### config.mk
export PLATFORM = ihp-sg13g2
export DESIGN_NAME = multicycle_controller
export DESIGN_NICKNAME = d
export VERILOG_FILES = /design/src/rtl/multicycle_controller_pkg.sv /design/src/rtl/multicycle_controller_branch_cond.sv /design/src/rtl/multicycle_controller.sv
export SDC_FILE = /design/constraint.sdc
export NUM_CORES = 1
export LEC_CHECK = 0
export BUFFER_PORTS_ARGS = -buffer_cell sg13g2_buf_2
export CAP_MARGIN = 30
export CORE_AREA = 20 20 83 86
export CTS_CLUSTER_DIAMETER = 150
export CTS_CLUSTER_SIZE = 6
export DETAILED_ROUTE_END_ITERATION = 10
export DIE_AREA = 0 0 103 106
export GPL_ROUTABILITY_DRIVEN = 0
export PLACE_DENSITY = 0.5
export SYNTH_ARGS = -nofsm -noshare
export SYNTH_HDL_FRONTEND = slang
export SYNTH_SLANG_ARGS = --single-unit
export TNS_END_PERCENT = 10
### constraint.sdc
create_clock -name clk -period 2.14 [get_ports clk]
set_clock_uncertainty 0.15 [all_clocks]
set_input_delay 0.214 -clock clk [delete_from_list [all_inputs] [get_ports clk]]
set_output_delay 0.214 -clock clk [all_outputs]
set_load 0.01 [all_outputs]
### src/rtl/multicycle_controller_pkg.sv
// Shared opcode constants, controller state encoding and datapath select encodings
// for the multicycle core; imported by both the controller and the datapath.
package multicycle_controller_pkg;

    localparam logic [6:0] OP_LW   = 7'b0000011;
    localparam logic [6:0] OP_SW   = 7'b0100011;
    localparam logic [6:0] OP_R    = 7'b0110011;
    localparam logic [6:0] OP_I    = 7'b0010011;
    localparam logic [6:0] OP_B    = 7'b1100011;
    localparam logic [6:0] OP_JAL  = 7'b1101111;
    localparam logic [6:0] OP_JALR = 7'b1100111;
    localparam logic [6:0] OP_LUI  = 7'b0110111;

    typedef enum logic [3:0] {
        S_FETCH, S_DECODE, S_MEMADR, S_MEMREAD, S_MEMWB, S_MEMWRITE, S_EXECR,
        S_EXECI, S_ALUWB, S_BRANCH, S_JAL, S_JALR1, S_JALR2, S_LUI
    } state_t;

    localparam logic       ADR_PC        = 1'b0;
    localparam logic       ADR_RESULT    = 1'b1;

    localparam logic [1:0] SRCA_PC       = 2'b00;
    localparam logic [1:0] SRCA_OLDPC    = 2'b01;
    localparam logic [1:0] SRCA_REGA     = 2'b10;

    localparam logic [1:0] SRCB_REGB     = 2'b00;
    localparam logic [1:0] SRCB_IMM      = 2'b01;
    localparam logic [1:0] SRCB_FOUR     = 2'b10;

    localparam logic [1:0] RES_ALUOUT    = 2'b00;
    localparam logic [1:0] RES_DATA      = 2'b01;
    localparam logic [1:0] RES_ALURESULT = 2'b10;
    localparam logic [1:0] RES_IMM       = 2'b11;

    localparam logic [1:0] ALUOP_ADD     = 2'b00;
    localparam logic [1:0] ALUOP_SUB     = 2'b01;
    localparam logic [1:0] ALUOP_RFUNCT  = 2'b10;
    localparam logic [1:0] ALUOP_IFUNCT  = 2'b11;

    localparam logic [2:0] IMM_I         = 3'b000;
    localparam logic [2:0] IMM_S         = 3'b001;
    localparam logic [2:0] IMM_B         = 3'b010;
    localparam logic [2:0] IMM_J         = 3'b011;
    localparam logic [2:0] IMM_U         = 3'b100;

    // Immediate format depends only on the opcode; unknown opcodes fall back to I-type.
    function automatic logic [2:0] imm_sel(input logic [6:0] op);
        case (op)
            OP_SW:   return IMM_S;
            OP_B:    return IMM_B;
            OP_JAL:  return IMM_J;
            OP_LUI:  return IMM_U;
            default: return IMM_I;
        endcase
    endfunction

endpackage

### src/rtl/multicycle_controller_branch_cond.sv
// Branch condition evaluation: decides whether a conditional branch is taken
// from funct3 and the ALU compare flags.
module branch_cond
    import multicycle_controller_pkg::*;
(
    input  logic [2:0] funct3,
    input  logic       zero,
    input  logic       neg,
    output logic       taken
);

    always_comb begin
        taken = 1'b0;
        case (funct3)
            3'b000:  taken = zero;
            3'b001:  taken = ~zero;
            3'b100:  taken = neg;
            3'b101:  taken = ~neg;
            default: taken = 1'b0;
        endcase
    end

endmodule

### src/rtl/multicycle_controller.sv
// Multicycle RISC-V style main controller: Moore FSM sequencing fetch, decode and
// per-class execute steps; only the branch PC write depends on the live ALU flags.
module multicycle_controller
    import multicycle_controller_pkg::*;
(
    input  logic       clk,
    input  logic       rst,
    input  logic [6:0] opcode,
    input  logic [2:0] funct3,
    input  logic       zero,
    input  logic       neg,
    output logic       PCWrite,
    output logic       IRWrite,
    output logic       MemWrite,
    output logic       RegWrite,
    output logic       AdrSrc,
    output logic [1:0] ResultSrc,
    output logic [1:0] ALUSrcA,
    output logic [1:0] ALUSrcB,
    output logic [1:0] ALUOp,
    output logic [2:0] ImmSrc
);

    state_t state_reg;
    state_t state_next;
    logic   taken;
    logic   pc_write;
    logic   ir_write;
    logic   mem_write;
    logic   reg_write;

    branch_cond u_branch_cond (
        .funct3 (funct3),
        .zero   (zero),
        .neg    (neg),
        .taken  (taken)
    );

    always_ff @(posedge clk or negedge rst) begin
        if (!rst) begin
            state_reg <= S_FETCH;
        end else begin
            state_reg <= state_next;
        end
    end

    always_comb begin
        state_next = S_FETCH;
        pc_write   = 1'b0;
        ir_write   = 1'b0;
        mem_write  = 1'b0;
        reg_write  = 1'b0;
        AdrSrc     = ADR_PC;
        ResultSrc  = RES_ALUOUT;
        ALUSrcA    = SRCA_PC;
        ALUSrcB    = SRCB_REGB;
        ALUOp      = ALUOP_ADD;
        case (state_reg)
            S_FETCH: begin
                ir_write   = 1'b1;
                pc_write   = 1'b1;
                ALUSrcB    = SRCB_FOUR;
                ResultSrc  = RES_ALURESULT;
                state_next = S_DECODE;
            end
            S_DECODE: begin
                ALUSrcA = SRCA_OLDPC;
                ALUSrcB = SRCB_IMM;
                case (opcode)
                    OP_LW, OP_SW: state_next = S_MEMADR;
                    OP_R:         state_next = S_EXECR;
                    OP_I:         state_next = S_EXECI;
                    OP_B:         state_next = S_BRANCH;
                    OP_JAL:       state_next = S_JAL;
                    OP_JALR:      state_next = S_JALR1;
                    OP_LUI:       state_next = S_LUI;
                    default:      state_next = S_FETCH;
                endcase
            end
            S_MEMADR: begin
                ALUSrcA    = SRCA_REGA;
                ALUSrcB    = SRCB_IMM;
                state_next = (opcode == OP_LW) ? S_MEMREAD : S_MEMWRITE;
            end
            S_MEMREAD: begin
                AdrSrc     = ADR_RESULT;
                state_next = S_MEMWB;
            end
            S_MEMWB: begin
                ResultSrc = RES_DATA;
                reg_write = 1'b1;
            end
            S_MEMWRITE: begin
                AdrSrc    = ADR_RESULT;
                mem_write = 1'b1;
            end
            S_EXECR: begin
                ALUSrcA    = SRCA_REGA;
                ALUOp      = ALUOP_RFUNCT;
                state_next = S_ALUWB;
            end
            S_EXECI: begin
                ALUSrcA    = SRCA_REGA;
                ALUSrcB    = SRCB_IMM;
                ALUOp      = ALUOP_IFUNCT;
                state_next = S_ALUWB;
            end
            S_ALUWB: begin
                reg_write = 1'b1;
            end
            S_BRANCH: begin
                ALUSrcA  = SRCA_REGA;
                ALUOp    = ALUOP_SUB;
                pc_write = taken;
            end
            S_JAL: begin
                // ALUOut already holds the jump target from DECODE; compute PC+4 for rd.
                ALUSrcA    = SRCA_OLDPC;
                ALUSrcB    = SRCB_FOUR;
                pc_write   = 1'b1;
                state_next = S_ALUWB;
            end
            S_JALR1: begin
                ALUSrcA    = SRCA_REGA;
                ALUSrcB    = SRCB_IMM;
                state_next = S_JALR2;
            end
            S_JALR2: begin
                pc_write   = 1'b1;
                ALUSrcA    = SRCA_OLDPC;
                ALUSrcB    = SRCB_FOUR;
                state_next = S_ALUWB;
            end
            S_LUI: begin
                ResultSrc = RES_IMM;
                reg_write = 1'b1;
            end
            default: state_next = S_FETCH;
        endcase
    end

    // Write enables are forced low while reset is held, even though the state is FETCH.
    assign PCWrite  = rst & pc_write;
    assign IRWrite  = rst & ir_write;
    assign MemWrite = rst & mem_write;
    assign RegWrite = rst & reg_write;
    assign ImmSrc   = imm_sel(opcode);

endmodule
# --- Yosys cells after proc, flatten, opt, wreduce, memory -nomap -nowiden ---
# Cells that the tools add are included.
word_totals:
  output_inout_bits: 16
  in_bits: 14
  ff_bits: 4
  elab_cells: 55
classes:
  mux: 14
  n_bitwise: 6
  n_reduce_logical: 10
  n_eq_ne: 24
ops:
  columns: ["operator", "n"]
  rows:
  - ["4-bit one-hot mux with 7 select lines", 1]
  - ["4-bit equality test, second input constant", 6]
  - ["4-bit one-hot mux with 6 select lines", 1]
  - ["7-bit by 6-bit equality test with 1-bit output, second input constant", 3]
  - ["7-bit equality test, second input constant", 3]
  - ["4-bit by 3-bit equality test with 1-bit output, second input constant", 4]
  - ["2-bit one-hot mux with 3 select lines", 2]
  - ["3-bit one-hot mux with 4 select lines", 1]
  - ["3-bit OR reduction", 3]
  - ["4-bit by 2-bit equality test with 1-bit output, second input constant", 2]
  - ["2-bit one-hot mux with 2 select lines", 2]
  - ["4-bit OR reduction", 2]
  - ["7-bit by 2-bit equality test with 1-bit output, second input constant", 1]
  - ["7-bit by 5-bit equality test with 1-bit output, second input constant", 1]
  - ["3-bit equality test, second input constant", 2]
  - ["5-bit OR reduction", 1]
  - ["1-bit AND", 4]
  - ["4-bit by 1-bit equality test with 1-bit output, second input constant", 1]
  - ["4-bit zero test", 1]
  - ["1-bit 2-to-1 mux", 4]
  - ["1-bit one-hot mux with 4 select lines", 1]
  - ["2-bit OR reduction", 2]
  - ["3-bit by 1-bit equality test with 1-bit output, second input constant", 1]
  - ["3-bit zero test", 1]
  - ["other kinds (3)", 4]

# --- Logic depth before layout (Yosys ltp) ---
logic_depth:
  ltp_word: 4
  mapped_depth: 6
  depth_no_buf: 4

# --- Modules after synthesis ---
# From an unflattened synthesis, not the netlist that was laid out.
unflattened:
  cells_unflattened: 88
  hier_area_um2: 1023.3
by_module_without_submodules:
  columns: ["module", "seq_area_each_um2", "area_each_um2", "n_inst", "cells_each"]
  rows:
  - ["multicycle_controller", 196.0, 970.7, 1, 84]
  - ["branch_cond", 0.0, 52.6, 1, 4]

# --- Worst setup path before layout ---
# OpenSTA, ideal clock, no wires.
synth_path:
  path_kind: "register to output"
  from: "register state_reg[3]"
  to: "output port PCWrite"
  t_arrival_ns: 0.716
  stages_incl_launch_ff: 6
  path_slack_ns: 1.060
  required_time_ns: 1.776
  n_path_buf: 1
  cell_sequence: "dfrbpq_1 > buf_4 > nand2b_1 > o21ai_1 > a21oi_1 > nor2b_1"
synth_via:
  elab_chain_cells: 4
  elab_cells_between_ends: 7
  cone_classes: "eq/ne (3); mux (1); bitwise (1); reduce/logical (2)"
synth_lines:
  columns: ["element", "line", "source"]
  rows:
  - ["start: declaration", "multicycle_controller.sv:24", "state_t state_reg;"]
  - ["start signal: assignment", "multicycle_controller.sv:43", "state_reg <= state_next;"]
  - ["4-bit equality test or 4-bit zero test (tied branches)", "multicycle_controller.sv:58", "case (state_reg)"]
  - ["3-bit OR reduction (no source line)", null, null]
  - ["1-bit one-hot mux with 2 select lines (*)", "multicycle_controller.sv:58", null]
  - ["1-bit AND (*)", "multicycle_controller.sv:143", "assign PCWrite = rst & pc_write;"]
  - ["end: declaration", "multicycle_controller.sv:12", "output logic PCWrite,"]
# Mark *: on every way between the ends. The rest lies on a longest branch, timed or not.

# --- Worst setup path in the final report ---
layout_path:
  from: "register state_reg[3]"
  to: "output port ALUSrcB[0]"
layout_via:
  elab_chain_cells: 3
  elab_cells_between_ends: 10
  cone_classes: "eq/ne (6); mux (1); reduce/logical (3)"
layout_lines:
  columns: ["element", "line", "source"]
  rows:
  - ["4-bit by 1-bit equality test with 1-bit output (tied with other cells)", "multicycle_controller.sv:58", null]
  - ["4-bit OR reduction (no source line) or 3-bit OR reduction (tied branches)", null, null]
  - ["2-bit one-hot mux with 2 select lines (*)", "multicycle_controller.sv:58", null]
  - ["end: declaration", "multicycle_controller.sv:19", "output logic [1:0] ALUSrcB,"]
# Marked as above.

==> metrics.md <==
| Metric | Value |
|---|---|
| Critical path buffer and inverter count | 2 |
| Cell-by-cell listing of the critical path | buf_1 -> or2_1 -> nand2b_1 -> o21ai_1 -> buf_2 |
| Initial antenna violation count | 0 |
| Largest net degree at the start of global routing | 9 |
| Synth Net Count | 104 |
| Core Region | 0.003774 mm^2 |
| Slew @ Worst Pin | 0.2379 ns |
| Kind of critical path | flip-flop to output pin |
| Max-fanout violation count | 0 |
| WL Metal3 | 1.343 mm |
| RSZ-0062 raised after global routing | false |
| Final hold slack | 0.1575 ns |
| Max reg flops | 4 |
| Clk pin slew, worst setup/hold paths | 0.03 ns |
| Crit-path slowest cell | dfrbpq_1 |
| Mean Syn Cell Area | 11.43 um^2 |
| Max stage delay on crit path | 0.22 ns |
| Startpoint Class | flip-flop |
| DR vias/cell | 5.537 |
| Area delta synth->final | 24.34% |
| Max Slew Vio Count | 0 |
| Fin worst setup slack | 0.7105 ns |
| Detailed placer's ending HPWL | 2.276 mm |
| Drt drc | 0 |
| Share of cells above drive strength 1 | 0.2810 |
| First-pass GRT wire length | 4.399 mm |
| Clk buf depth | 2 |
| Grt total ovfl | 0 |
| H-tree depth | 1 |
| Cts repair resizes | 0 |
| Wire length on Metal4 | 0 um |
| Die Area | 0.01092 mm^2 |
| Nets | 137 |
| CTS tree | done |
| Endpoints failing setup | 0 |
| Vias | 670 |
| Place WS | 0.8577 ns |
| All-Layer GR Usage | 0.03622 |
| Cells after Synth | 90 |
| Post-synth cell types | 25 |
| CP top delay family | simple AND/OR/NAND/NOR gates |
| Post-CTS Setup Inserts | 0 |
| Vias in the first global route | 738 |
| Fin. Hold Viols | 0 |
| Die Ht | 106 um |
| CTS Buf Count | 3 |
| Synthesized area | 0.001029 mm^2 |
| VDD IR max | 1.347 mV |
| Max Fclk | 699.5 MHz |
| Crit share post-route | 0.6680 |
| DRT iter0 DRCs | 60 |
| Final WL | 2.677 mm |
| Hold crit path type | input port to async pin |
| CP max FO | 8 |
| Setup TNS | 0 ns |
| Initial core utilization | 0.2726 |
| Total of max-cap violations | 0 |
| Hold_buf cts | 0 |
| Number of synthesized register bits | 4 |
| # rows | 16 |
| N_diodes | 0 |
| Yosys warns | 1 |
| DR pass1 iterations | 4 |
| Max-slew headroom | 0.9051 |
| CTS sink cnt | 4 |
| Worst skew pair latency | 0.14 ns |
| Num ports | 30 |
| WL/cell | 22.12 um |
| CP Data Arrival Time | 1.07 ns |
| Die X | 103 um |
| Status | finished clean |
| Metal2 wire length | 1.334 mm |
| Root buffer selected by CTS | buf_2 |
| Power Dens Cells | 284.9 mW/mm^2 |
| Taps Inserted | 0 |
| Crit path time final | 1.430 ns |
| Antenna-violating nets left | 0 |
| Post-synthesis sequential area ratio | 0.1905 |
| P_leak | 159.6 nW |
| Buffers added on ports | 29 |
| Data required, critical path | 1.78 ns |
| Crit path capture type | output pin |
==> cells in the mapped netlist (all sizes together) <==
| library cell | instances | area, um^2 |
|---|---|---|
| nand2 | 4 | 29.03 |
| mux2 | 2 | 36.29 |
| or4 | 2 | 29.03 |
| nor3 | 7 | 63.50 |
| buf | 5 | 68.95 |
| o21ai | 9 | 81.65 |
| inv | 4 | 23.59 |
| or2 | 2 | 18.14 |
| nor2b | 6 | 58.06 |
| and2 | 3 | 27.22 |
| dfrbpq | 4 | 196.0 |
| nand3 | 4 | 36.29 |
| nor4 | 3 | 32.66 |
| xnor2 | 1 | 14.52 |
| nor2 | 13 | 94.35 |
| nand2b | 7 | 63.50 |
| a21o | 1 | 12.70 |
| a21oi | 8 | 72.58 |
| and3 | 1 | 12.70 |
| xor2 | 4 | 58.06 |
==> per-stage QoR <==
stage,utilization,std cells,instance area [um^2],power [mW]
after floorplan,-,90,1029,0.2557
after global placement,0.3317,118,1252,0.3208
after detailed placement,0.3317,118,1252,0.3242
after CTS,0.3389,121,1279,0.3707
after global routing,0.3389,121,1279,0.3993
final,0.3389,121,1279,0.3644
==> cell usage in the layout (no fill, tap or decap) <==
cell,n
a21o_1,1
nor2b_1,5
nand2_1,4
buf_1,4
or4_1,2
and2_1,3
and3_1,1
a21oi_1,8
o21ai_1,9
xor2_1,4
or2_1,2
nor4_1,3
nor2b_2,1
nand2b_1,7
inv_2,1
dfrbpq_1,4
buf_2,32
nor3_1,7
nand3_1,4
nor2_1,13
mux2_1,2
xnor2_1,1
inv_1,3
==> worst paths after layout <==
path | startpoint | to | slack, ns | cells past startpoint
setup / recovery | state_reg[3] | ALUSrcB[0] | 0.71 | 5
hold / removal | rst | state_reg[1] | 0.16 | 1
max in group asynchronous | rst | state_reg[3] | 1.66 | 1
min in group clk | state_reg[0] | state_reg[0] | 0.16 | 1
hold reg to reg | state_reg[0] | state_reg[0] | 0.16 | 1
setup reg to reg | state_reg[1] | state_reg[1] | 0.96 | 5
==> logic make-up after synthesis <==
| family | share of synthesized area |
|---|---|
| simple gates | 0.4515 |
| compound gates | 0.1623 |
| buf+inv | 0.08995 |
| xor+xnor | 0.07055 |
| flops | 0.1905 |
| mux | 0.03527 |
==> report_power, final <==
part / internal (mW) / switching [mW]
combinational: 0.0859 / 0.108
sequential: 0.118 / 0.00720
clock: 0.0273 / 0.0183
==> metal layers <==
| metal | GRT usage | up-vias | part of all wire |
|---|---|---|---|
| Metal3 | 0.06057 | 0 | 0.50 |
| Metal2 | 0.08828 | 300 | 0.50 |
| Metal5 | 0 | - | 0 |
| Metal4 | 0 | 0 | 0 |
| Metal1 | - | 370 | - |
==> area by class of cell <==
class	instances	area, um^2
Clock buffer	3	27.22
Timing Repair Buffer	33	292.1
Fill cell	264	2495
Inverter	4	23.59
Sequential cell	4	196.0
Multi-Input combinational cell	77	740.3
Power figures use the tool's default switching activity.
